--- src/rtl/fifo_pkg.sv ---
// Shared FIFO definitions: default geometry and a status bundle
// used by monitors and scoreboards that watch a sync_fifo_thresh.
package fifo_pkg;

    localparam int FIFO_DATA_WIDTH_DEF = 16;
    localparam int FIFO_DEPTH_DEF      = 8;

    typedef struct packed {
        logic full;
        logic empty;
        logic almostfull;
        logic almostempty;
        logic overflow;
        logic underflow;
        logic wr_ack;
    } fifo_status_t;

endpackage : fifo_pkg

--- src/rtl/fifo_mem.sv ---
// Simple dual-port storage for sync_fifo_thresh: synchronous write,
// registered read. Array contents are never reset; only the read
// register clears so the FIFO output starts at a known zero.
module fifo_mem
    import fifo_pkg::*;
#(
    parameter int DATA_WIDTH = FIFO_DATA_WIDTH_DEF,
    parameter int DEPTH      = FIFO_DEPTH_DEF,
    localparam int ADDR_WIDTH = $clog2(DEPTH)
) (
    input  logic                  i_clk,
    input  logic                  i_rst_n,
    input  logic                  i_we,
    input  logic [ADDR_WIDTH-1:0] i_waddr,
    input  logic [DATA_WIDTH-1:0] i_wdata,
    input  logic                  i_re,
    input  logic [ADDR_WIDTH-1:0] i_raddr,
    output logic [DATA_WIDTH-1:0] o_rdata
);

    logic [DATA_WIDTH-1:0] r_mem [DEPTH];
    logic [DATA_WIDTH-1:0] r_rdata;

    // Store write data; the array itself carries no reset.
    always_ff @(posedge i_clk) begin
        if (i_we) begin
            r_mem[i_waddr] <= i_wdata;
        end
    end

    // Registered read port; holds its value when no read is accepted.
    always_ff @(posedge i_clk) begin
        if (!i_rst_n) begin
            r_rdata <= '0;
        end else if (i_re) begin
            r_rdata <= r_mem[i_raddr];
        end
    end

    assign o_rdata = r_rdata;

endmodule : fifo_mem

--- src/rtl/sync_fifo_thresh.sv ---
// Parametrised single-clock FIFO with runtime-programmable almost-full /
// almost-empty thresholds and a live fill level.
// Optional high-watermark register enabled by defining FIFO_PEAK_LEVEL_EN;
// without it peak_level reads 0 and peak_clr is ignored.
module sync_fifo_thresh
    import fifo_pkg::*;
#(
    parameter int DATA_WIDTH = FIFO_DATA_WIDTH_DEF,
    parameter int DEPTH      = FIFO_DEPTH_DEF,
    localparam int ADDR_WIDTH = $clog2(DEPTH)
) (
    input  logic                  clk,
    input  logic                  rst_n,
    input  logic                  wr_en,
    input  logic                  rd_en,
    input  logic [DATA_WIDTH-1:0] data_in,
    input  logic [ADDR_WIDTH:0]   af_thresh,
    input  logic [ADDR_WIDTH:0]   ae_thresh,
    output logic [DATA_WIDTH-1:0] data_out,
    output logic                  wr_ack,
    output logic                  overflow,
    output logic                  underflow,
    output logic                  full,
    output logic                  empty,
    output logic                  almostfull,
    output logic                  almostempty,
    output logic [ADDR_WIDTH:0]   level,
    output logic [ADDR_WIDTH:0]   peak_level,
    input  logic                  peak_clr
);

    localparam logic [ADDR_WIDTH:0]   LVL_MAX = (ADDR_WIDTH+1)'(DEPTH);
    localparam logic [ADDR_WIDTH:0]   LVL_ONE = (ADDR_WIDTH+1)'(1);
    localparam logic [ADDR_WIDTH-1:0] PTR_ONE = ADDR_WIDTH'(1);

    logic [ADDR_WIDTH-1:0] r_wr_ptr;
    logic [ADDR_WIDTH-1:0] r_rd_ptr;
    logic [ADDR_WIDTH:0]   r_count;
    logic                  r_wr_ack;
    logic                  r_overflow;
    logic                  r_underflow;

    logic w_full;
    logic w_empty;
    logic w_wr_acc;
    logic w_rd_acc;
    logic w_mem_we;
    logic w_mem_re;

    assign w_full   = (r_count == LVL_MAX);
    assign w_empty  = (r_count == '0);
    // Acceptance uses pre-edge state: a read at full and a write at empty
    // both succeed, but an empty FIFO never reads through a same-cycle write.
    assign w_wr_acc = wr_en && !w_full;
    assign w_rd_acc = rd_en && !w_empty;
    // Requests are ignored while reset is asserted.
    assign w_mem_we = rst_n && w_wr_acc;
    assign w_mem_re = rst_n && w_rd_acc;

    fifo_mem #(
        .DATA_WIDTH (DATA_WIDTH),
        .DEPTH      (DEPTH)
    ) u_mem (
        .i_clk   (clk),
        .i_rst_n (rst_n),
        .i_we    (w_mem_we),
        .i_waddr (r_wr_ptr),
        .i_wdata (data_in),
        .i_re    (w_mem_re),
        .i_raddr (r_rd_ptr),
        .o_rdata (data_out)
    );

    // Pointers, occupancy count and the one-cycle handshake/error pulses.
    always_ff @(posedge clk) begin
        if (!rst_n) begin
            r_wr_ptr    <= '0;
            r_rd_ptr    <= '0;
            r_count     <= '0;
            r_wr_ack    <= 1'b0;
            r_overflow  <= 1'b0;
            r_underflow <= 1'b0;
        end else begin
            if (w_wr_acc) begin
                r_wr_ptr <= r_wr_ptr + PTR_ONE;
            end
            if (w_rd_acc) begin
                r_rd_ptr <= r_rd_ptr + PTR_ONE;
            end
            if (w_wr_acc && !w_rd_acc) begin
                r_count <= r_count + LVL_ONE;
            end else if (!w_wr_acc && w_rd_acc) begin
                r_count <= r_count - LVL_ONE;
            end
            r_wr_ack    <= w_wr_acc;
            r_overflow  <= wr_en && w_full;
            r_underflow <= rd_en && w_empty;
        end
    end

    assign wr_ack      = r_wr_ack;
    assign overflow    = r_overflow;
    assign underflow   = r_underflow;
    assign full        = w_full;
    assign empty       = w_empty;
    assign level       = r_count;
    // A zero almost-full threshold disables the flag; thresholds above
    // DEPTH can never be reached below full, so they disable it too.
    assign almostfull  = (af_thresh != '0) && (r_count >= af_thresh) && !w_full;
    assign almostempty = !w_empty && (r_count <= ae_thresh);

`ifdef FIFO_PEAK_LEVEL_EN
    logic [ADDR_WIDTH:0] r_peak;

    // High-watermark of the registered count; a clear reloads the current level.
    always_ff @(posedge clk) begin
        if (!rst_n) begin
            r_peak <= '0;
        end else if (peak_clr) begin
            r_peak <= r_count;
        end else if (r_count > r_peak) begin
            r_peak <= r_count;
        end
    end

    assign peak_level = r_peak;
`else
    logic w_unused_peak_clr;

    assign w_unused_peak_clr = peak_clr;
    assign peak_level        = '0;
`endif

endmodule : sync_fifo_thresh

--- config.mk ---
export PLATFORM = asap7
export DESIGN_NAME = sync_fifo_thresh
export DESIGN_NICKNAME = d
export VERILOG_FILES = /design/src/rtl/fifo_pkg.sv /design/src/rtl/fifo_mem.sv /design/src/rtl/sync_fifo_thresh.sv
export SDC_FILE = /design/constraint.sdc
export NUM_CORES = 1
export LEC_CHECK = 0
export BUFFER_PORTS_ARGS = -buffer_cell BUFx2_ASAP7_75t_R
export CAP_MARGIN = 20
export CORE_ASPECT_RATIO = 0.6
export CORE_MARGIN = 2
export CORE_UTILIZATION = 60
export CORNER = TC
export CTS_CLUSTER_SIZE = 14
export DETAILED_ROUTE_END_ITERATION = 8
export PLACE_DENSITY = 0.81
export SLEW_MARGIN = 20
export SYNTH_ARGS = -nofsm -noshare
export SYNTH_HDL_FRONTEND = slang
export SYNTH_SLANG_ARGS = --single-unit
--- constraint.sdc ---
# times in ps, capacitances in fF
create_clock -name clk -period 420 [get_ports clk]
set_input_delay 84 -clock clk [delete_from_list [all_inputs] [get_ports clk]]
set_output_delay 84 -clock clk [all_outputs]
set_load 1 [all_outputs]
== Word-level counts from Yosys, hierarchy flattened ==
Memories as Yosys holds them, arrays and structs flattened. A register that Yosys moved wholly into a read port is not among the register bits.
Index checks and enable logic that the tools add are counted.
Cells by class
  bitwise gates (word level): 0
  mux-type cells: 4
  reduce and logical (&&, ||, !) cells: 19
  eq/ne operators: 1
  multipliers: 0
  div/mod/pow operators: 0
  shifts and indexed selects: 0
  $lt $le $gt $ge: 2
  add/sub/neg operators: 4
Operators by type and width (number)
  1-bit logical AND: 11
  4-bit 2-to-1 mux: 2
  3-bit by 1-bit adder with 3-bit output (second input constant): 2
  1-bit logical NOT: 5
  4-bit by 1-bit adder with 4-bit output (second input constant): 1
  4-bit equality test (second input constant): 1
  4-bit >= comparator: 1
  4-bit <= comparator: 1
  4-bit logical NOT: 1
  4-bit nonzero test: 1
  4-bit by 1-bit subtractor with 4-bit output (second input constant): 1
  1-bit 2-to-1 mux: 2
  2-bit nonzero test: 1
Storage, ports and cells
  memory bits (read-only): 0
  RAM bits: 128
  output and inout port bits: 31
  memories: 1
  flip-flop bits (word level): 13
  input bits: 29
  latch bits: 0
Memory list
  u_mem.r_mem: depth 8, bits a word 16, rd ports 1, clocked after memory_dff 1, write ports 1, RTL line fifo_mem.sv:21  | logic [DATA_WIDTH-1:0] r_mem [DEPTH];

== Logic depth before layout (Yosys ltp) ==
Gate-level depths: netlist of run 1.
  word-level depth: 7
  gate-level depth with buffers: 12

== Modules after synthesis ==
From an unflattened synthesis of run 1, not the netlist that was laid out.
Second synthesis, totals
  cell total of the unflattened synthesis: 829
  area, all modules: 105.282 µm²
Modules (own cells, without submodules)
  fifo_mem: instances 1, seq. area each 41.990 µm², area each 93.589 µm², cells an instance 734
  sync_fifo_thresh: instances 1, seq. area each 3.791 µm², area each 11.693 µm², cells an instance 95

== Worst setup path after synthesis of run 1 ==
Ideal clock, no wire load.
  path type: flip-flop to flip-flop
  start: register r_count[1], in the netlist level[1]
  end: register r_count[2], in the netlist level[2]
  clock period less this slack: 337.6 ps
  slack: 82.4 ps
  cell stages (with the launch flop): 12
  data required time: 414.3 ps
  arrival time: 331.9 ps
  cells stage by stage: DFFHQNx1 -> AND4x1 -> BUFx6f -> OR2x2 -> BUFx6f -> BUFx3 -> NAND2x1 -> FAx1 -> INVx1 -> AND3x1 -> OA211x2 -> AO21x2
On the way
  word-level cells in the longest chain between the ends: 6
RTL lines
  from (decl): RTL line sync_fifo_thresh.sv:38  | logic [ADDR_WIDTH:0] r_count;
  from (signal assigned): RTL line sync_fifo_thresh.sv:91  | r_count <= r_count + LVL_ONE;
  from (signal assigned): RTL line sync_fifo_thresh.sv:93  | r_count <= r_count - LVL_ONE;
  4-bit logical NOT *: RTL line sync_fifo_thresh.sv:51  | assign w_empty = (r_count == '0);
  via empty: RTL line sync_fifo_thresh.sv:24  | output logic empty,
  1-bit logical NOT *: RTL line sync_fifo_thresh.sv:55  | assign w_rd_acc = rd_en && !w_empty;
  1-bit logical AND *: RTL line sync_fifo_thresh.sv:55
  1-bit logical NOT: RTL line sync_fifo_thresh.sv:90  | if (w_wr_acc && !w_rd_acc) begin
  1-bit logical AND: RTL line sync_fifo_thresh.sv:90
  4-bit 2-to-1 mux or 2-bit nonzero test (tied branches)
Mark *: on every way through the listed nets, which the timed path passes. The rest lies on a longest branch. The select of a mux whose other input is x is not followed.
A chain may end at the register's enable or synchronous reset.

== Final worst setup path of run 1 ==
  start: register r_count[0], in the netlist level[0]
  end: output port almostempty
On the way
  word-level cells in the longest chain between the ends: 3
RTL lines
  parallel branches: the longest is 2 deep, another holds 4-bit <= comparator
  1-bit logical AND *: RTL line sync_fifo_thresh.sv:110  | assign almostempty = !w_empty && (r_count <= ae_thresh);
  to (decl): RTL line sync_fifo_thresh.sv:26  | output logic almostempty,
Every way passes the cells marked *.

==> results of run 1 <==
-- registers in the layout, indices dropped and copies added, names as in the netlist --
name           flops
u_mem.o_rdata     16
level              4
r_rd_ptr           3
overflow           1
underflow          1
wr_ack             1
u_mem.r_mem      128
r_wr_ptr           3
-- cells by family after synthesis --
family	Yosys count	synth area share
flip-flops	157	0.4408
XOR/XNOR	6	0.009266
other	1	0.0004212
AO/OA/AOI/OAI	220	0.2220
AND/OR/NAND/NOR	268	0.2406
buffers and inverters	121	0.07862
adder cells (fa/ha/maj)	6	0.008283
-- worst max-delay path, cell delays in order, from the launching register on --
cell,delay (ps)
DFFHQNx1,76
OR2x2,34
MAJx2,28
MAJx2,29
MAJx2,28
OA21x2,17
BUFx2,19
-- cells in the mapped netlist (all sizes together) --
cell / count / area [sq um]
AND3: 20 / 1.750
NAND3: 1 / 0.2916
XNOR2: 6 / 0.9623
OR3: 1 / 0.08748
OR4: 16 / 1.633
AND2: 45 / 3.937
BUF: 58 / 5.409
FA: 1 / 0.2041
OR2: 3 / 0.2624
INV: 63 / 2.756
NAND2: 38 / 3.324
DFFHQN: 157 / 45.78
OAI21: 1 / 0.1166
AO32: 1 / 0.1166
MAJ: 5 / 0.6561
TIELO: 1 / 0.04374
AOI21: 2 / 0.2333
OA21: 2 / 0.2041
AOI211: 30 / 5.249
NOR2: 132 / 11.61
NOR3: 1 / 0.1604
AND5: 5 / 1.283
AND4: 6 / 0.6561
AO21: 149 / 13.05
OA211: 35 / 4.082
-- final cells by class --
cell class	count	area, sq um
fillers	806	57.33
multi-input cells	500	49.86
flip-flops and latches	157	45.81
repair buffers	65	5.249
clock buffers	25	4.986
inverters	63	2.756
well taps	74	2.158
clock inverters	6	0.5249
tie cells	4	0.1750
-- through the flow --
stage	cells	setup slack (ps)	utilization	cell area, sq um	power (mW)
global route	894	13.36	0.6605	111.5	1.701
global placement	863	80.21	0.6278	106.0	1.236
CTS	894	20.53	0.6605	111.5	1.657
floorplan	782	82.40	-	104.0	1.169
finish	894	20.67	0.6605	111.5	1.656
detailed placement	863	73.85	0.6278	106.0	1.245
-- layer usage --
metal | wire (um) | share of wire | global-route usage | vias to the layer above
M6 | 0 | 0 | 0 | 0
M5 | 49 | 0.024 | 0.01855 | 0
M3 | 895 | 0.44 | 0.1544 | 420
M2 | 837 | 0.41 | 0.2085 | 3674
M1 | - | - | - | 2651
M4 | 240 | 0.12 | 0.02621 | 51
M7 | 0 | 0 | 0 | -
-- where the power goes --
| group | total (mW) | leakage (nW) | internal [mW] | switching [mW] |
|---|---|---|---|---|
| clock network | 0.422 | 8.03 | 0.252 | 0.170 |
| logic | 0.517 | 55.4 | 0.258 | 0.259 |
| registers | 0.718 | 34.8 | 0.637 | 0.0808 |
-- final timing paths --
| check | end | slack, ps | cells after the start |
|---|---|---|---|
| worst min-delay path | underflow$_SDFF_PN0_ | 20 | 2 |
| worst min register to register | u_mem.o_rdata[7]$_SDFFE_PN0P_ | 68 | 2 |
| worst max-delay path | almostempty | 21 | 6 |
| worst max register to register | level[2]$_SDFFE_PN0P_ | 71 | 8 |
==> impl_metrics.py, run 1 <==
metrics = {
    "placed_design": {
        "place_congestion": 0.5666,
        "hpwl_um": 1343,
        "io_buffers": 54,
    },
    "timing": {
        "slew_headroom": 0.3944,
        "setup_viol": 0,
        "period_share": 0.9508,
        "max_slew.worst_pin.slew_ps": 193.8,
        "hold_slack_ps": 20.00,
        "fmax_mhz": 2504,
        "slew_viol_final": 0,
        "fin_setup_tns_ps": 0,
        "rsz0062_at_grt": "false",
        "skew_ps": 6.306,
        "hold_viol_final": 0,
        "fin_crit_ps": 399.3,
    },
    "layout": {
        "diodes": 0,
        "final_cell_mix": "DFFHQNx1, AO21x1, NOR2x1",
        "final_common_cell": "DFFHQNx1",
        "fin_nets": 838,
        "syn_to_final_growth_pct": 7.384,
        "drive_gt1_frac": 0.2476,
    },
    "clocking": {
        "cts_tree": "built",
        "cts_sinks": 157,
        "cts_buffers": 17,
        "h-tree-depth": 4,
        "clk_latency_ps": 84,
        "holdBufCountCts": 0,
        "cts_buffer_depth": 2,
        "cts_setup_buffers": 0,
        "cts-root-buf": "BUFx4",
        "ctsResizeCount": 0,
        "clk_pin_slew_worst_paths_ps": 16,
    },
    "worst_setup_path": {
        "cp-end-kind": "primary output",
        "worst_setup_path_start_kind": "flip-flop",
        "cp_max_fo": 5,
        "r2r_start": "level[1]$_SDFFE_PN0P_",
        "cp-startpoint": "level[0]$_SDFFE_PN0P_",
        "path_class": "flip-flop to primary output",
        "required_ps": 336,
        "worstPathArrival_ps": 315,
    },
    "min_path": {
        "hp-class": "input port to flip-flop",
        "hp-start": "rd_en",
    },
    "floorplanning": {
        "die_h_um": 14.19,
        "dieWidth_um": 20.98,
        "coreArea_sq_um": 168.9,
        "rows": 37,
        "ioPinCount": 60,
        "start_util": 0.6151,
        "dieArea_sq_um": 297.8,
    },
    "route": {
        "vias_per_cell": 7.602,
        "routed_wl_um": 2023,
        "drt-initial-drc-count": 154,
        "dr.pass1.iters": 4,
        "drc": 0,
        "postRouteAntennaNets": 0,
        "post_drt_wl_per_cell_um": 2.263,
        "vias": 6796,
    },
    "run_status": {
        "status": "finished, final reports clean",
    },
    "grt": {
        "grt_pass1_wl_um": 3182,
        "globalRoute.totalOverflow": 0,
        "grt_usage": 0.08348,
        "grt_pass1_vias": 6281,
        "grt_max_degree": 97,
    },
    "logic_synthesis": {
        "synth_seq_cells": 157,
        "syn_inst": 779,
        "netlist_area_sq_um": 103.9,
        "ys_warn_count": 1,
        "syn_avg_cell_area_sq_um": 0.1333,
        "ys_seq_area_frac": 0.4408,
        "synth_cell_types": 32,
    },
    "power": {
        "ir_drop_v": 0.005130,
        "power_density_mw_per_mm2": 14850,
        "p_leak_nw": 98.32,
    },
    "run": {
        "cap_viol_max_count": 0,
    },
}
Power figures use the tool's default switching activity.
==> run 2: changes to the inputs <==
CORE_UTILIZATION = 40   (was 60)
PLACE_DENSITY = unset   (was 0.81)
==> impl_metrics.py, run 2 (synthesis results as in run 1) <==
metrics = {
    "run_status": {
        "status": "finished, final reports clean",
    },
    "floorplanning": {
        "dieArea_sq_um": 408.7,
        "start_util": 0.4122,
        "coreArea_sq_um": 251.9,
        "ioPinCount": 60,
        "rows": 45,
        "die_h_um": 16.48,
        "dieWidth_um": 24.80,
    },
    "timing": {
        "fin_ws_ps": 23.26,
        "slew_headroom": 0.4773,
        "hold_viol_final": 0,
        "max_slew.worst_pin.slew_ps": 167.3,
        "slew_viol_final": 0,
        "setup_viol": 0,
        "fin_crit_ps": 396.7,
        "fin_setup_tns_ps": 0,
        "skew_ps": 5.056,
        "fmax_mhz": 2521,
        "period_share": 0.9446,
        "rsz0062_at_grt": "false",
    },
    "clocking": {
        "holdBufCountCts": 0,
        "h-tree-depth": 4,
        "cts_buffer_depth": 2,
        "cts_tree": "built",
        "ctsResizeCount": 0,
        "cts-root-buf": "BUFx4",
        "cts_sinks": 157,
        "clk_latency_ps": 85,
        "clk_pin_slew_worst_paths_ps": 15,
        "cts_setup_buffers": 0,
        "cts_buffers": 17,
    },
    "route": {
        "postRouteAntennaNets": 0,
        "drt-initial-drc-count": 149,
        "wl_m3_um": 819,
        "vias_per_cell": 7.094,
        "vias": 6484,
        "wl_m2_um": 1052,
        "dr.pass1.iters": 4,
        "routed_wl_um": 2113,
        "m4_length_um": 175,
        "post_drt_wl_per_cell_um": 2.312,
        "drc": 0,
    },
    "worst_setup_path": {
        "worst_setup_path_start_kind": "flip-flop",
        "path_delay_family": "adder cells",
        "slowest_delay_ps": 74,
        "path_class": "flip-flop to primary output",
        "cp_max_fo": 5,
        "worstPathArrival_ps": 313,
        "cp-end-kind": "primary output",
        "crit_buf_inv": 1,
        "crit_slowest_cell": "DFFHQNx1",
        "required_ps": 336,
        "path_cells": "OR2x2, MAJx2, MAJx2, MAJx2, OA21x2, BUFx2",
        "cpMostUsedCell": "MAJx2",
    },
    "power": {
        "p_clk_frac": 0.240,
        "combPwrFrac": 0.319,
        "power_mw": 1.634,
        "intPower_mw": 1.131,
        "p_seq_frac": 0.441,
        "switching_share": 0.3079,
        "switching_power_uw": 502.9,
        "ir_drop_v": 0.005586,
        "power_density_mw_per_mm2": 14600,
        "p_leak_nw": 97.98,
    },
    "layout": {
        "diodes": 0,
        "fin_nets": 842,
        "largest_reg_flops": 128,
        "syn_to_final_growth_pct": 7.721,
        "final_common_cell": "DFFHQNx1",
        "final_area_sq_um": 111.9,
        "drive_gt1_frac": 0.2512,
        "fill_cells": 1247,
        "instances_no_fill": 914,
        "final_cell_mix": "DFFHQNx1, AO21x1, NOR2x1",
        "top_register": "u_mem.r_mem",
    },
    "placed_design": {
        "dp.cells": 883,
        "hpwl_um": 1398,
        "io_buffers": 54,
        "place_worst_setup_slack_ps": 92.36,
        "place_area_sq_um": 106.8,
        "place_congestion": 0.5377,
    },
    "grt": {
        "grt_pass1_vias": 5616,
        "grt_max_degree": 44,
        "grt_pass1_wl_um": 3196,
        "grt_usage": 0.06337,
        "globalRoute.totalOverflow": 0,
    },
    "run": {
        "cap_viol_max_count": 0,
    },
    "min_path": {
        "hp-class": "input port to flip-flop",
    },
}
## run 2: cell count changes in the layout (fill, tap and decap cells not counted)
cell	delta
INVx5	-3
BUFx24	-2
BUFx10	+2
BUFx2	-1
BUFx6f	-2
BUFx4f	+5
BUFx3	+5
## run 2: power by group through the flow
stage / Sequential, mW / Clock, mW / Combinational, mW
2_1_floorplan: 0.721 / 0 / 0.448
3_3_place_gp: 0.736 / 0 / 0.521
3_5_place_dp: 0.734 / 0 / 0.522
4_1_cts: 0.721 / 0.397 / 0.525
5_1_grt: 0.727 / 0.411 / 0.552
6_report: 0.720 / 0.392 / 0.522
## run 2: cell type report
cell class                 instances  area (sq um)  share of cell area
clock inverter                     3        0.2187            0.001955
clock buffer                      28         4.826             0.04314
inverter                          63         2.756             0.02463
multi-input combinational        500         49.86              0.4457
sequential                       157         45.81              0.4095
tap                               90         2.624             0.02346
timing repair buffer              69         5.599             0.05005
tie                                4        0.1750            0.001564
## run 2: worst register-to-register path, stage delays in order (launching register included)
cell,delay (ps)
DFFHQNx1,78
NAND3x2,36
OA211x2,44
AND4x2,105
NOR2x1,40
AO21x1,27
## run 2: per-layer routing
metal  part of all wire  global-route usage  up-vias
M6                    0                   0        0
M5                0.030             0.01836        2
M2                 0.50              0.1670     3510
M4                0.083             0.02776       55
M3                 0.39             0.09879      259
M7                    0                   0        -
M1                    -                   -     2658
## run 2: worst paths after layout
check | depth (start not counted) | startpoint | slack [ps] | to
min | 2 | rd_en | 18 | underflow$_SDFF_PN0_
max reg2reg | 5 | level[1]$_SDFFE_PN0P_ | 83 | u_mem.r_mem[7][12]$_DFFE_PP_
min reg2reg | 2 | u_mem.o_rdata[7]$_SDFFE_PN0P_ | 68 | u_mem.o_rdata[7]$_SDFFE_PN0P_
max | 6 | level[0]$_SDFFE_PN0P_ | 23 | almostempty
## run 2: stage by stage
stage / hold slack [ps] / utilization
floorplan: 67.81 / -
global placement: 68.13 / 0.4240
detailed placement: 68.07 / 0.4240
CTS: 15.13 / 0.4440
global route: 11.84 / 0.4440
finish: 18.11 / 0.4440
